--- config.mk ---
export PLATFORM = ihp-sg13g2
export DESIGN_NAME = fetch_queue
export DESIGN_NICKNAME = d
export VERILOG_FILES = /design/src/rtl/fetch_queue.sv
export SDC_FILE = /design/constraint.sdc
export NUM_CORES = 1
export LEC_CHECK = 0
export BUFFER_PORTS_ARGS = -buffer_cell sg13g2_buf_2
export CAP_MARGIN = 0
export CORE_ASPECT_RATIO = 1.4
export CORE_UTILIZATION = 55
export CTS_BUF_LIST = sg13g2_buf_4 sg13g2_buf_8 sg13g2_buf_16
export DETAILED_ROUTE_END_ITERATION = 10
export HOLD_SLACK_MARGIN = 0.02
export PLACE_DENSITY = 0.79
export SYNTH_ARGS = -nofsm -noshare
export SYNTH_HDL_FRONTEND = slang
export SYNTH_SLANG_ARGS = --single-unit
export TNS_END_PERCENT = 1
--- constraint.sdc ---
create_clock -name i_clk -period 2.35 [get_ports i_clk]
set_clock_uncertainty 0.1 [all_clocks]
set_input_delay 0.235 -clock i_clk [delete_from_list [all_inputs] [get_ports i_clk]]
set_output_delay 0.235 -clock i_clk [all_outputs]
set_load 0.1 [all_outputs]
--- src/rtl/fetch_queue.sv ---
// Fetch-to-decode instruction queue: compacting push, show-ahead pop, flush, sticky overflow.
// Optional macro FETCH_QUEUE_BYPASS_EN adds a zero-latency path when the queue is empty.
package core_pkg;
   localparam int unsigned ISSUE__WIDTH = 2;
   localparam int unsigned XLEN         = 32;
endpackage

module fetch_queue #(
   parameter int unsigned FETCH_W = core_pkg::ISSUE__WIDTH,
   parameter int unsigned PC_W    = core_pkg::XLEN,
   parameter int unsigned INSTR_W = core_pkg::XLEN,
   parameter int unsigned DEPTH   = 8
) (
   input  logic                              i_clk,
   input  logic                              i_reset,
   input  logic [FETCH_W-1:0]                i_if_valid,
   input  logic [FETCH_W-1:0][PC_W-1:0]      i_if_pc,
   input  logic [FETCH_W-1:0][INSTR_W-1:0]   i_if_instr,
   output logic                              o_fetch_stall,
   input  logic                              i_flush,
   output logic [FETCH_W-1:0]                o_dec_valid,
   output logic [FETCH_W-1:0][PC_W-1:0]      o_dec_pc,
   output logic [FETCH_W-1:0][INSTR_W-1:0]   o_dec_instr,
   input  logic                              i_dec_ready,
   output logic [$clog2(DEPTH):0]            o_count,
   output logic                              o_overflow_err
);

   localparam int unsigned PTR_W = $clog2(DEPTH);
   localparam int unsigned CNT_W = PTR_W + 1;

   logic [PTR_W-1:0]   r_wr_ptr;
   logic [PTR_W-1:0]   r_rd_ptr;
   logic [CNT_W-1:0]   r_count;
   logic               r_overflow;
   logic [PC_W-1:0]    r_mem_pc    [DEPTH];
   logic [INSTR_W-1:0] r_mem_instr [DEPTH];

   logic [FETCH_W-1:0][CNT_W-1:0] w_off;
   logic [CNT_W-1:0]              w_acc;
   logic [CNT_W-1:0]              w_npop;
   logic [CNT_W-1:0]              w_free;
   logic [CNT_W-1:0]              w_nwr;
   logic [FETCH_W-1:0]            w_wr_en;
   logic [FETCH_W-1:0][PTR_W-1:0] w_wr_addr;
   logic                          w_drop;
   logic                          w_byp_take;
   logic                          w_pop_en;

   // Rank of each valid fetch slot among the valid slots below it (compaction offset).
   always_comb begin
      w_acc = '0;
      w_off = '0;
      for (int unsigned i = 0; i < FETCH_W; i++) begin
         w_off[i] = w_acc;
         if (i_if_valid[i]) w_acc = w_acc + CNT_W'(1);
      end
   end

`ifdef FETCH_QUEUE_BYPASS_EN
   logic                             w_bypass;
   logic [FETCH_W-1:0]               w_byp_valid;
   logic [FETCH_W-1:0][PC_W-1:0]     w_byp_pc;
   logic [FETCH_W-1:0][INSTR_W-1:0]  w_byp_instr;

   assign w_bypass   = (r_count == '0) && !i_flush;
   assign w_byp_take = w_bypass && i_dec_ready;
   assign w_pop_en   = i_dec_ready && !w_bypass;

   always_comb begin
      w_byp_valid = '0;
      w_byp_pc    = '0;
      w_byp_instr = '0;
      for (int unsigned j = 0; j < FETCH_W; j++) begin
         for (int unsigned i = 0; i < FETCH_W; i++) begin
            if (i_if_valid[i] && (w_off[i] == CNT_W'(j))) begin
               w_byp_valid[j] = 1'b1;
               w_byp_pc[j]    = i_if_pc[i];
               w_byp_instr[j] = i_if_instr[i];
            end
         end
      end
   end
`else
   assign w_byp_take = 1'b0;
   assign w_pop_en   = i_dec_ready;
`endif

   always_comb begin
      o_dec_valid = '0;
      o_dec_pc    = '0;
      o_dec_instr = '0;
      for (int unsigned i = 0; i < FETCH_W; i++) begin
         o_dec_valid[i] = (r_count > CNT_W'(i)) && !i_flush;
         o_dec_pc[i]    = r_mem_pc[r_rd_ptr + PTR_W'(i)];
         o_dec_instr[i] = r_mem_instr[r_rd_ptr + PTR_W'(i)];
      end
`ifdef FETCH_QUEUE_BYPASS_EN
      if (w_bypass) begin
         o_dec_valid = w_byp_valid;
         o_dec_pc    = w_byp_pc;
         o_dec_instr = w_byp_instr;
      end
`endif
   end

   // Free space counts entries popped this cycle, so a full queue can accept a push while draining.
   always_comb begin
      w_npop    = '0;
      w_nwr     = '0;
      w_drop    = 1'b0;
      w_wr_en   = '0;
      w_wr_addr = '0;
      if (w_pop_en) begin
         for (int unsigned i = 0; i < FETCH_W; i++) begin
            w_npop = w_npop + CNT_W'(o_dec_valid[i]);
         end
      end
      w_free = CNT_W'(DEPTH) - r_count + w_npop;
      for (int unsigned i = 0; i < FETCH_W; i++) begin
         w_wr_addr[i] = r_wr_ptr + w_off[i][PTR_W-1:0];
         if (i_if_valid[i] && !i_flush && !w_byp_take) begin
            if (w_off[i] < w_free) begin
               w_wr_en[i] = 1'b1;
               w_nwr      = w_nwr + CNT_W'(1);
            end else begin
               w_drop = 1'b1;
            end
         end
      end
   end

   always_ff @(posedge i_clk or negedge i_reset) begin
      if (!i_reset) begin
         r_wr_ptr   <= '0;
         r_rd_ptr   <= '0;
         r_count    <= '0;
         r_overflow <= 1'b0;
      end else if (i_flush) begin
         r_wr_ptr <= '0;
         r_rd_ptr <= '0;
         r_count  <= '0;
      end else begin
         r_wr_ptr <= r_wr_ptr + w_nwr[PTR_W-1:0];
         r_rd_ptr <= r_rd_ptr + w_npop[PTR_W-1:0];
         r_count  <= r_count + w_nwr - w_npop;
         if (w_drop) r_overflow <= 1'b1;
      end
   end

   always_ff @(posedge i_clk) begin
      for (int unsigned i = 0; i < FETCH_W; i++) begin
         if (w_wr_en[i]) begin
            r_mem_pc[w_wr_addr[i]]    <= i_if_pc[i];
            r_mem_instr[w_wr_addr[i]] <= i_if_instr[i];
         end
      end
   end

   assign o_fetch_stall  = (CNT_W'(DEPTH) - r_count) < CNT_W'(2 * FETCH_W);
   assign o_count        = r_count;
   assign o_overflow_err = r_overflow;

endmodule

# ---- After elaboration in Yosys (flattened, before gate mapping)
# Memory sizes are Yosys's and may differ from the RTL's.
# Cells that the tools add are included.
dict set report classes {
  add_sub_neg 10
  n_lt_le_gt_ge 5
  n_mux 21
  n_bitwise 1
  n_reduce_logical 6
}
# op count
set ops {}
lappend ops {{2-to-1 mux 1 bit} 15}
lappend ops {{2-to-1 mux 4 bit} 3}
lappend ops {{adder 3 bit} 3}
lappend ops {{adder 4 bit} 2}
lappend ops {{> comparator 4 x 1 -> 1 bit, second input constant} 2}
lappend ops {{2-to-1 mux 3 bit} 2}
lappend ops {{adder 4 x 1 -> 4 bit, second input constant} 1}
lappend ops {{logical AND 1 bit} 4}
lappend ops {{less-than comparator 1 x 4 -> 1 bit, first input constant} 1}
lappend ops {{less-than comparator 4 x 3 -> 1 bit, second input constant} 1}
lappend ops {{less-than comparator 4 bit} 1}
lappend ops {{subtractor 4 bit} 1}
lappend ops {{subtractor 4 bit, first input constant} 1}
lappend ops {{adder 3 x 1 -> 3 bit, second input constant} 1}
lappend ops {{adder 1 x 1 -> 2 bit} 1}
lappend ops {{2-to-1 mux 2 bit} 1}
lappend ops {{AND reduction 2 bit} 1}
lappend ops {{zero test 1 bit} 1}
lappend ops {{inverter 1 bit} 1}
dict set report totals {
  register_bits 11
  mem_bits_rw 512
  in_bits 134
  out_inout_bits 136
  mem_count 2
}
# memory words word_bits rd rd_clocked_by_memory_dff wr line_no
set mem_list {}
lappend mem_list {r_mem_instr 8 32 2 0 2 37} ;# logic [INSTR_W-1:0] r_mem_instr [DEPTH];
lappend mem_list {r_mem_pc 8 32 2 0 2 36} ;# logic [PC_W-1:0] r_mem_pc [DEPTH];

# ---- Longest topological paths before layout
# Gate-level depths: netlist of run 1.
dict set report depth {
  ltp_word 14
  mapped_depth 16
  depth_no_buf 8
}

# ---- Worst setup path after synthesis of run 1
# OpenSTA, ideal clock, no wires.
dict set report synth_path {
  kind {flip-flop to flip-flop}
  from {reg r_count[3], in the netlist o_count[3]}
  to {mem r_mem_instr[3][28] (netlist name)}
  setup_ns 0.122
  arrival_time_ns 1.869
  required_time_ns 2.128
  path_slack_ns 0.259
  stages_incl_launch_ff 16
  path_buffers 8
  cell_sequence {dfrbpq_1 > buf_4 > nor2b_1 > buf_2 > and2_1 > buf_1 > nand2_1 > nand3_1 > buf_4 > a22oi_1 > buf_8 > nand3_1 > buf_4 > buf_16 > buf_16 > mux2_1}
}
# item line_no
set synth_rtl {}
lappend synth_rtl {{from (decl)} 34} ;# logic [CNT_W-1:0] r_count;
lappend synth_rtl {{from (signal assigned)} 146} ;# r_count <= r_count + w_nwr - w_npop;
lappend synth_rtl {{to (decl)} 37}

==> results of run 1 <==
-- routing by layer --
| layer | track usage (%) | vias to the layer above |
|---|---|---|
| Metal5 | 0 | - |
| Metal4 | 0.393 | 6 |
| Metal1 | - | 13300 |
| Metal2 | 32.9 | 12600 |
| Metal3 | 19.6 | 826 |
-- critical path, cell delays in order, from the launching register on --
cell	delay [ns]
dfrbpq_1	0.23
nor2b_1	0.14
and2_1	0.13
nand2_1	0.06
nand3_1	0.24
nor4_1	0.25
buf_8	0.18
buf_2	0.16
buf_1	0.13
nor2b_1	0.05
a21oi_1	0.07
o21ai_1	0.06
dlygate4sd3_1	0.38
-- metrics by stage --
step	setup TNS (ns)	hold WS, ns
global route	-1.64	0.0228
detailed placement	-0.415	0.173
finish	0	0.0799
global placement	0	0.169
CTS	0	0.0202
floorplan	0	0.160
-- state kept, by name (all words and copies together), names as in the netlist --
signal          flops
o_count             4
o_overflow_err      1
r_mem_instr       256
r_mem_pc          256
r_rd_ptr            3
r_wr_ptr            3
-- kinds of logic after synthesis --
family	synth area share (%)
mux	29.4
simple gates	9.90
compound gates	10.3
flops	42.5
buf+inv	7.69
xor+xnor	0.289
other cells	0.0120
-- layout make-up --
| cell class | instances | area (um^2) | share of cell area, % |
|---|---|---|---|
| Sequential cell | 523 | 25600 | 34.0 |
| Multi-Input combinational cell | 2249 | 30100 | 39.9 |
| Tie cell | 512 | 3720 | 4.93 |
| Inverter | 23 | 127 | 0.169 |
| Clock buffer | 98 | 4450 | 5.90 |
| Timing Repair Buffer | 813 | 11300 | 15.0 |
-- how the worst min path moves through the flow --
stage / start / end / slack [ns] / depth (start not counted)
2_1_floorplan: r_mem_pc[1][15] / r_mem_pc[1][15] / 0.16 / 2
3_3_place_gp: r_mem_instr[7][9] / r_mem_instr[7][9] / 0.17 / 2
3_5_place_dp: r_mem_instr[7][29] / r_mem_instr[7][29] / 0.17 / 2
4_1_cts: i_if_instr[13] / r_mem_instr[0][13] / 0.02 / 3
5_1_grt: i_if_pc[6] / r_mem_pc[0][6] / 0.02 / 3
6_report: i_if_pc[13] / r_mem_pc[7][13] / 0.08 / 3
-- cell usage in the layout (no fill, tap or decap), drive strengths merged --
cell and count:
mux4 128, nor4 4, nand2b 5, tiehi 512, or3 2, nand3 8, or2 67, a21oi 209
nand2 415, dlygate4sd3 102, dfrbpq 523, nor3 5, xnor2 9, buf 809, nor2 37, nor2b 190
xor2 3, mux2 708, nand4 3, a22oi 105, inv 23, and2 7, o21ai 339, a221oi 5
-- power groups by stage --
stage	Clock (mW)	Sequential [mW]	Combinational, mW
2_1_floorplan	0	16.8	13.5
6_report	8.96	17.2	21.1
5_1_grt	9.30	17.4	22.0
3_5_place_dp	0	17.2	20.8
4_1_cts	8.96	17.2	21.1
3_3_place_gp	0	17.1	20.5
-- timing repair --
item	CTS	global route
hold buffers	97	5
pin swaps	1	2
setup endpoints to repair	22	257
endpoints found under the hold margin	153	5
setup buffers	2	7
resized for setup	3	34
==> summary.md, run 1 <==
| Metric | Value |
|---|---|
| Synth Instances | 3207 |
| Placed Cells | 4009 |
| Crit path DAT | 2.40 ns |
| Final HPWL DP | 102000 um |
| Max cap viols | 0 |
| Post-synthesis sequential area ratio | 42.5% |
| Seq pwr share | 36.3% |
| DR pass1 iterations | 4 |
| Syn Std Cell Area | 60300 um^2 |
| CTS Buffer Depth | 3 |
| Max-fanout violation count | 1 |
| Overall Power | 47.2 mW |
| Die H | 427 um |
| Die W | 315 um |
| Commonest cells in the netlist | mux2_1, dfrbpq_1, nand2_1 |
| Worst-path clk slew | 0.02 ns |
| Endpoints failing hold | 0 |
| Worst reg2reg path startpoint | o_count[3] |
| Final worst slack | 0.0621 ns |
| Gr ovfl total | 0 |
| Routability congestion estimate from global placement | 0.523 |
| Initial antenna violation count | 0 |
| Clock tree sinks | 523 |
| CP Launch Type | flip-flop |
| Num tapcells | 0 |
| WL Metal4 | 6040 um |
| DRC violation total after the first TritonRoute iteration | 1675 |
| Seq cells post-synth | 523 |
| Core Footprint | 109000 um^2 |
| Most common cell in the netlist | mux2_1 |
| Number of port buffers | ~270 |
| Clock buffer count from CTS | just over 80 |
| Worst Setup EP | r_mem_instr[0][17] |
| DR vias | 26.8k |
| Slew headroom | 82.7% |
| Ys Warns | 1 |
| Fillers | 4671 |
| WP data required | 2.46 ns |
| Part of the power in combinational logic | 44.7% |
| Slew @ Worst Pin | roughly 0.43 ns |
| Final ANT Viol Nets | 0 |
| Largest net degree at the start of global routing | 17 |
| Total GRT Usage | 12.9% |
| Run status | complete, but fails checks |
| # IOs | 270 |
| Distinct cell type count after synthesis | 34 |
| Fmax | 437 MHz |
| Fin crit period | between 2 and 2.5 ns |
| Final cell count without fillers | 4218 |
| DR top layer | Metal5 |
| Clk pwr share | 19.0% |
| Final period util | 97.4% |
| WS Path Type | reg2reg |
| Antenna fix cells | 0 |
| Via-per-instance ratio | 6.34 |
| Post-DP Area | 69000 um^2 |
| Starting density of the core | 55.5% |
| Pre-CTS setup slack | -0.106 ns |
| CTS tree | built |
| Syn_area_per_cell | 18.8 um^2 |
| RSZ-0062 raised after global routing | true |
| Routed wire per std cell | 32.4 um |
| CTS Root Cell | buf_16 |
| CP Capture Type | flip-flop |
| Peak supply drop | 9.37 mV |
| Peak fanout along the critical path | 8 |
| Area leader, netlist | dfrbpq_1 |
| Worst skew pair latency | 0.33 ns |
| Wire length on Metal3 | between 50000 and 60000 um |
| Final Cell Area | 75300 um^2 |
| Wl on Metal2 | 73400 um |
| R2R depth | 12 |
| Synth top area share | 42.5% |
| H-tree levels | 4 |
| Final Routed Wirelength | ~140000 um |
| Die area | roughly 130000 um^2 |
| Final core occ | 69.2% |
| Pint | 32.1 mW |
| Switching Fraction | between 30% and 40% |
| Pwr dens | 627 nW/um^2 |
| Net Switching | roughly 15 mW |
| Hold Path Class | in2reg |
| First-pass GRT wire length | 204000 um |
| Post-route DRC | 0 |
| Share of layout cells above drive strength 1 | between 10% and 20% |
| Row cnt | 103 |
| Setup Viol. Count Final | 0 |
| Failing checks | max-fanout violations |
| Layout Nets | 4339 |
| Pins Over Slew Limit | 0 |
| Ranking of synthesized cells by area | dfrbpq_1, mux2_1, mux4_1 |
| Layout area overhead | 24.8% |
| Flop2flop setup slack | 0.06 ns |
| RR Endpoint | r_mem_instr[0][17] |
| Vias in the first global route | 26.7k |
| Worst Setup SP | o_count[3] |
| Most used DFF post-synth | dfrbpq_1 |
| Leakage | 2760 nW |
(Power assumes the default switching activity.)
==> run 2, diff against run 1 <==
REMOVE_ABC_BUFFERS = 1   (was not set)
==> summary.md, run 2 (same netlist as run 1, synthesis figures left out) <==
| Metric | Value |
|---|---|
| Run status | complete, but fails checks |
| Failing checks | max-fanout violations |
| Worst hold stages | 3 |
| Wire length on Metal3 | 56400 um |
| WS Path Type | reg2reg |
| Final ANT Viol Nets | 0 |
| Worst-path clk slew | 0.03 ns |
| Layout Nets | 4317 |
| Worst reg2reg path startpoint | o_count[0] |
| Final core occ | 68.8% |
| Die W | 315 um |
| Endpoints failing hold | 0 |
| Number of port buffers | 269 |
| Slowest CP cell | dfrbpq_1 |
| Num tapcells | 0 |
| Die H | between 400 and 500 um |
| CP Capture Type | flip-flop |
| CP Launch Type | flip-flop |
| Pins Over Slew Limit | 0 |
| Core Footprint | 109000 um^2 |
| Routability congestion estimate from global placement | 0.510 |
| Worst Hold Launch | i_if_instr[55] |
| Multi-input logic area | ~30000 um^2 |
| Most frequent cells in the layout | mux2_1, dfrbpq_1, tiehi |
| Final period util | 94.7% |
| Fmax | 450 MHz |
| Register area | approximately 26000 um^2 |
| RSZ-0062 raised after global routing | false |
| Share of layout cells above drive strength 1 | ~12% |
| DR vias | around 27k |
| Pint | 32.0 mW |
| Worst Hold Endpoint | r_mem_instr[0][23] |
| Commonest non-fill, non-tap cell in the layout | mux2_1 |
| Largest net degree at the start of global routing | 17 |
| Final Routed Wirelength | 134000 um |
| Net Switching | 15.2 mW |
| H-tree levels | 4 |
| Max-fanout violation count | 1 |
| Peak supply drop | 26.2 mV |
| Die area | 134000 um^2 |
| Switching Fraction | approximately 32% |
| CTS Buffer Depth | 3 |
| Seq pwr share | 36.4% |
| Pwr dens | ~630 nW/um^2 |
| Slew headroom | 80.9% |
| Via-per-instance ratio | 6.39 |
| Setup TNS | 0 ns |
| Starting density of the core | a little under three fifths |
| WL Metal4 | slightly above 6000 um |
| CP cell instances | xor2_1, mux2_2, a221oi_1, o21ai_1, buf_2, nor3_2, buf_4, buf_8, buf_1, a21oi_1, o21ai_1 |
| Crit path largest cell delay | 0.28 ns |
| WP data required | 2.43 ns |
| Post-DP Area | 69200 um^2 |
| RR Endpoint | r_mem_instr[5][8] |
| Wl on Metal2 | 71500 um |
| CP dominant cell by count | o21ai_1 |
| Clock tree sinks | 523 |
| Clock buffer count from CTS | slightly above 80 |
| DRC violation total after the first TritonRoute iteration | 1742 |
| CTS tree | built |
| R2R depth | 11 |
| Max cap viols | 0 |
| Final HPWL DP | 102000 um |
| Leakage | 2780 nW |
| Hold Path Class | in2reg |
| Post-route DRC | 0 |
| Setup Viol. Count Final | 0 |
| Fin crit period | 2.22 ns |
| Worst skew pair latency | 0.32 ns |
| DR pass1 iterations | 5 |
| Peak fanout along the critical path | 8 |
| Part of the power in combinational logic | 44.6% |
| Clk pwr share | 19.0% |
| Flop2flop setup slack | 0.13 ns |
| Overall Power | ~47 mW |
| Crit path DAT | roughly 2.3 ns |
| # IOs | 270 |
| Slew @ Worst Pin | 0.480 ns |
| Antenna fix cells | 0 |
| Layout area overhead | 24.1% |
| Worst Setup SP | o_count[0] |
| Total GRT Usage | between 10% and 20% |
| Row cnt | a little over 100 |
| Routed wire per std cell | ~32 um |
| CTS Root Cell | buf_16 |
| Vias in the first global route | 26.6k |
| First-pass GRT wire length | roughly 200000 um |
| Initial antenna violation count | 0 |
| Final Cell Area | roughly 75000 um^2 |
| Gr ovfl total | 0 |
| Fillers | 4728 |
## run 2: cell count changes in the layout (fill, tap and decap cells not counted), moves of 2 or more
cell,change
buf_4,-5
buf_2,-12
dlygate4sd3_1,-34
buf_16,+2
buf_1,+27
## run 2: area by class of cell
class,instances,area share (%)
multi-input cells,2249,40.2
flip-flops and latches,523,34.2
repair buffers,791,14.5
inverters,23,0.172
tie cells,512,4.96
clock buffers,98,5.94
## run 2: worst max path at each step
stage | end | slack, ns | cells after the start
2_1_floorplan | o_dec_instr[32] | -6.27 | 3
3_3_place_gp | r_mem_pc[1][21] | -0.005 | 11
3_5_place_dp | r_mem_instr[1][11] | -0.04 | 11
4_1_cts | r_mem_instr[1][11] | 0.05 | 10
5_1_grt | o_dec_pc[49] | 0.002 | 7
6_report | r_mem_instr[5][8] | 0.13 | 11
## run 2: worst max-delay path, delay by kind of cell, from the launching register on
family / cells / cell delay [ns]
mux: 1 / 0.17
simple gates: 1 / 0.18
xor+xnor: 1 / 0.12
flops: 1 / 0.28
compound gates: 4 / 0.60
buf+inv: 4 / 0.62
## run 2: repair_timing
| item | CTS | global route |
|---|---|---|
| setup buffers | 0 | 5 |
| endpoints found under the setup margin | 39 | 254 |
| resized for setup | 5 | 4 |
| pin swaps | 0 | 2 |
| hold buffers | 67 | 1 |
| hold endpoints to repair | 125 | 1 |
| cloned | 0 | 0 |
## run 2: per-layer routing
metal	track usage, %	vias up	part of all wire (%)
Metal3	19.3	899	42
Metal1	-	13300	-
Metal5	0	-	0.036
Metal2	32.6	12600	53
Metal4	0.265	7	4.6
## run 2: through the flow
step | hold WS (ns) | cells | setup WS, ns
after global placement | 0.169 | 4025 | -0.00479
after floorplan | 0.160 | 3307 | -6.27
after global routing | 0.0205 | 4196 | 0.00180
after detailed placement | 0.174 | 4025 | -0.0405
final | 0.0687 | 4196 | 0.126
after CTS | 0.0218 | 4190 | 0.0535
## run 2: power groups by stage
| stage | Sequential (mW) | Combinational (mW) | Clock (mW) |
|---|---|---|---|
| after global routing | 17.4 | 22.0 | 9.31 |
| after CTS | 17.2 | 21.1 | 8.98 |
| after detailed placement | 17.3 | 20.9 | 0 |
| after floorplan | 17.1 | 13.3 | 0 |
| final | 17.2 | 21.1 | 8.97 |
| after global placement | 17.2 | 20.6 | 0 |
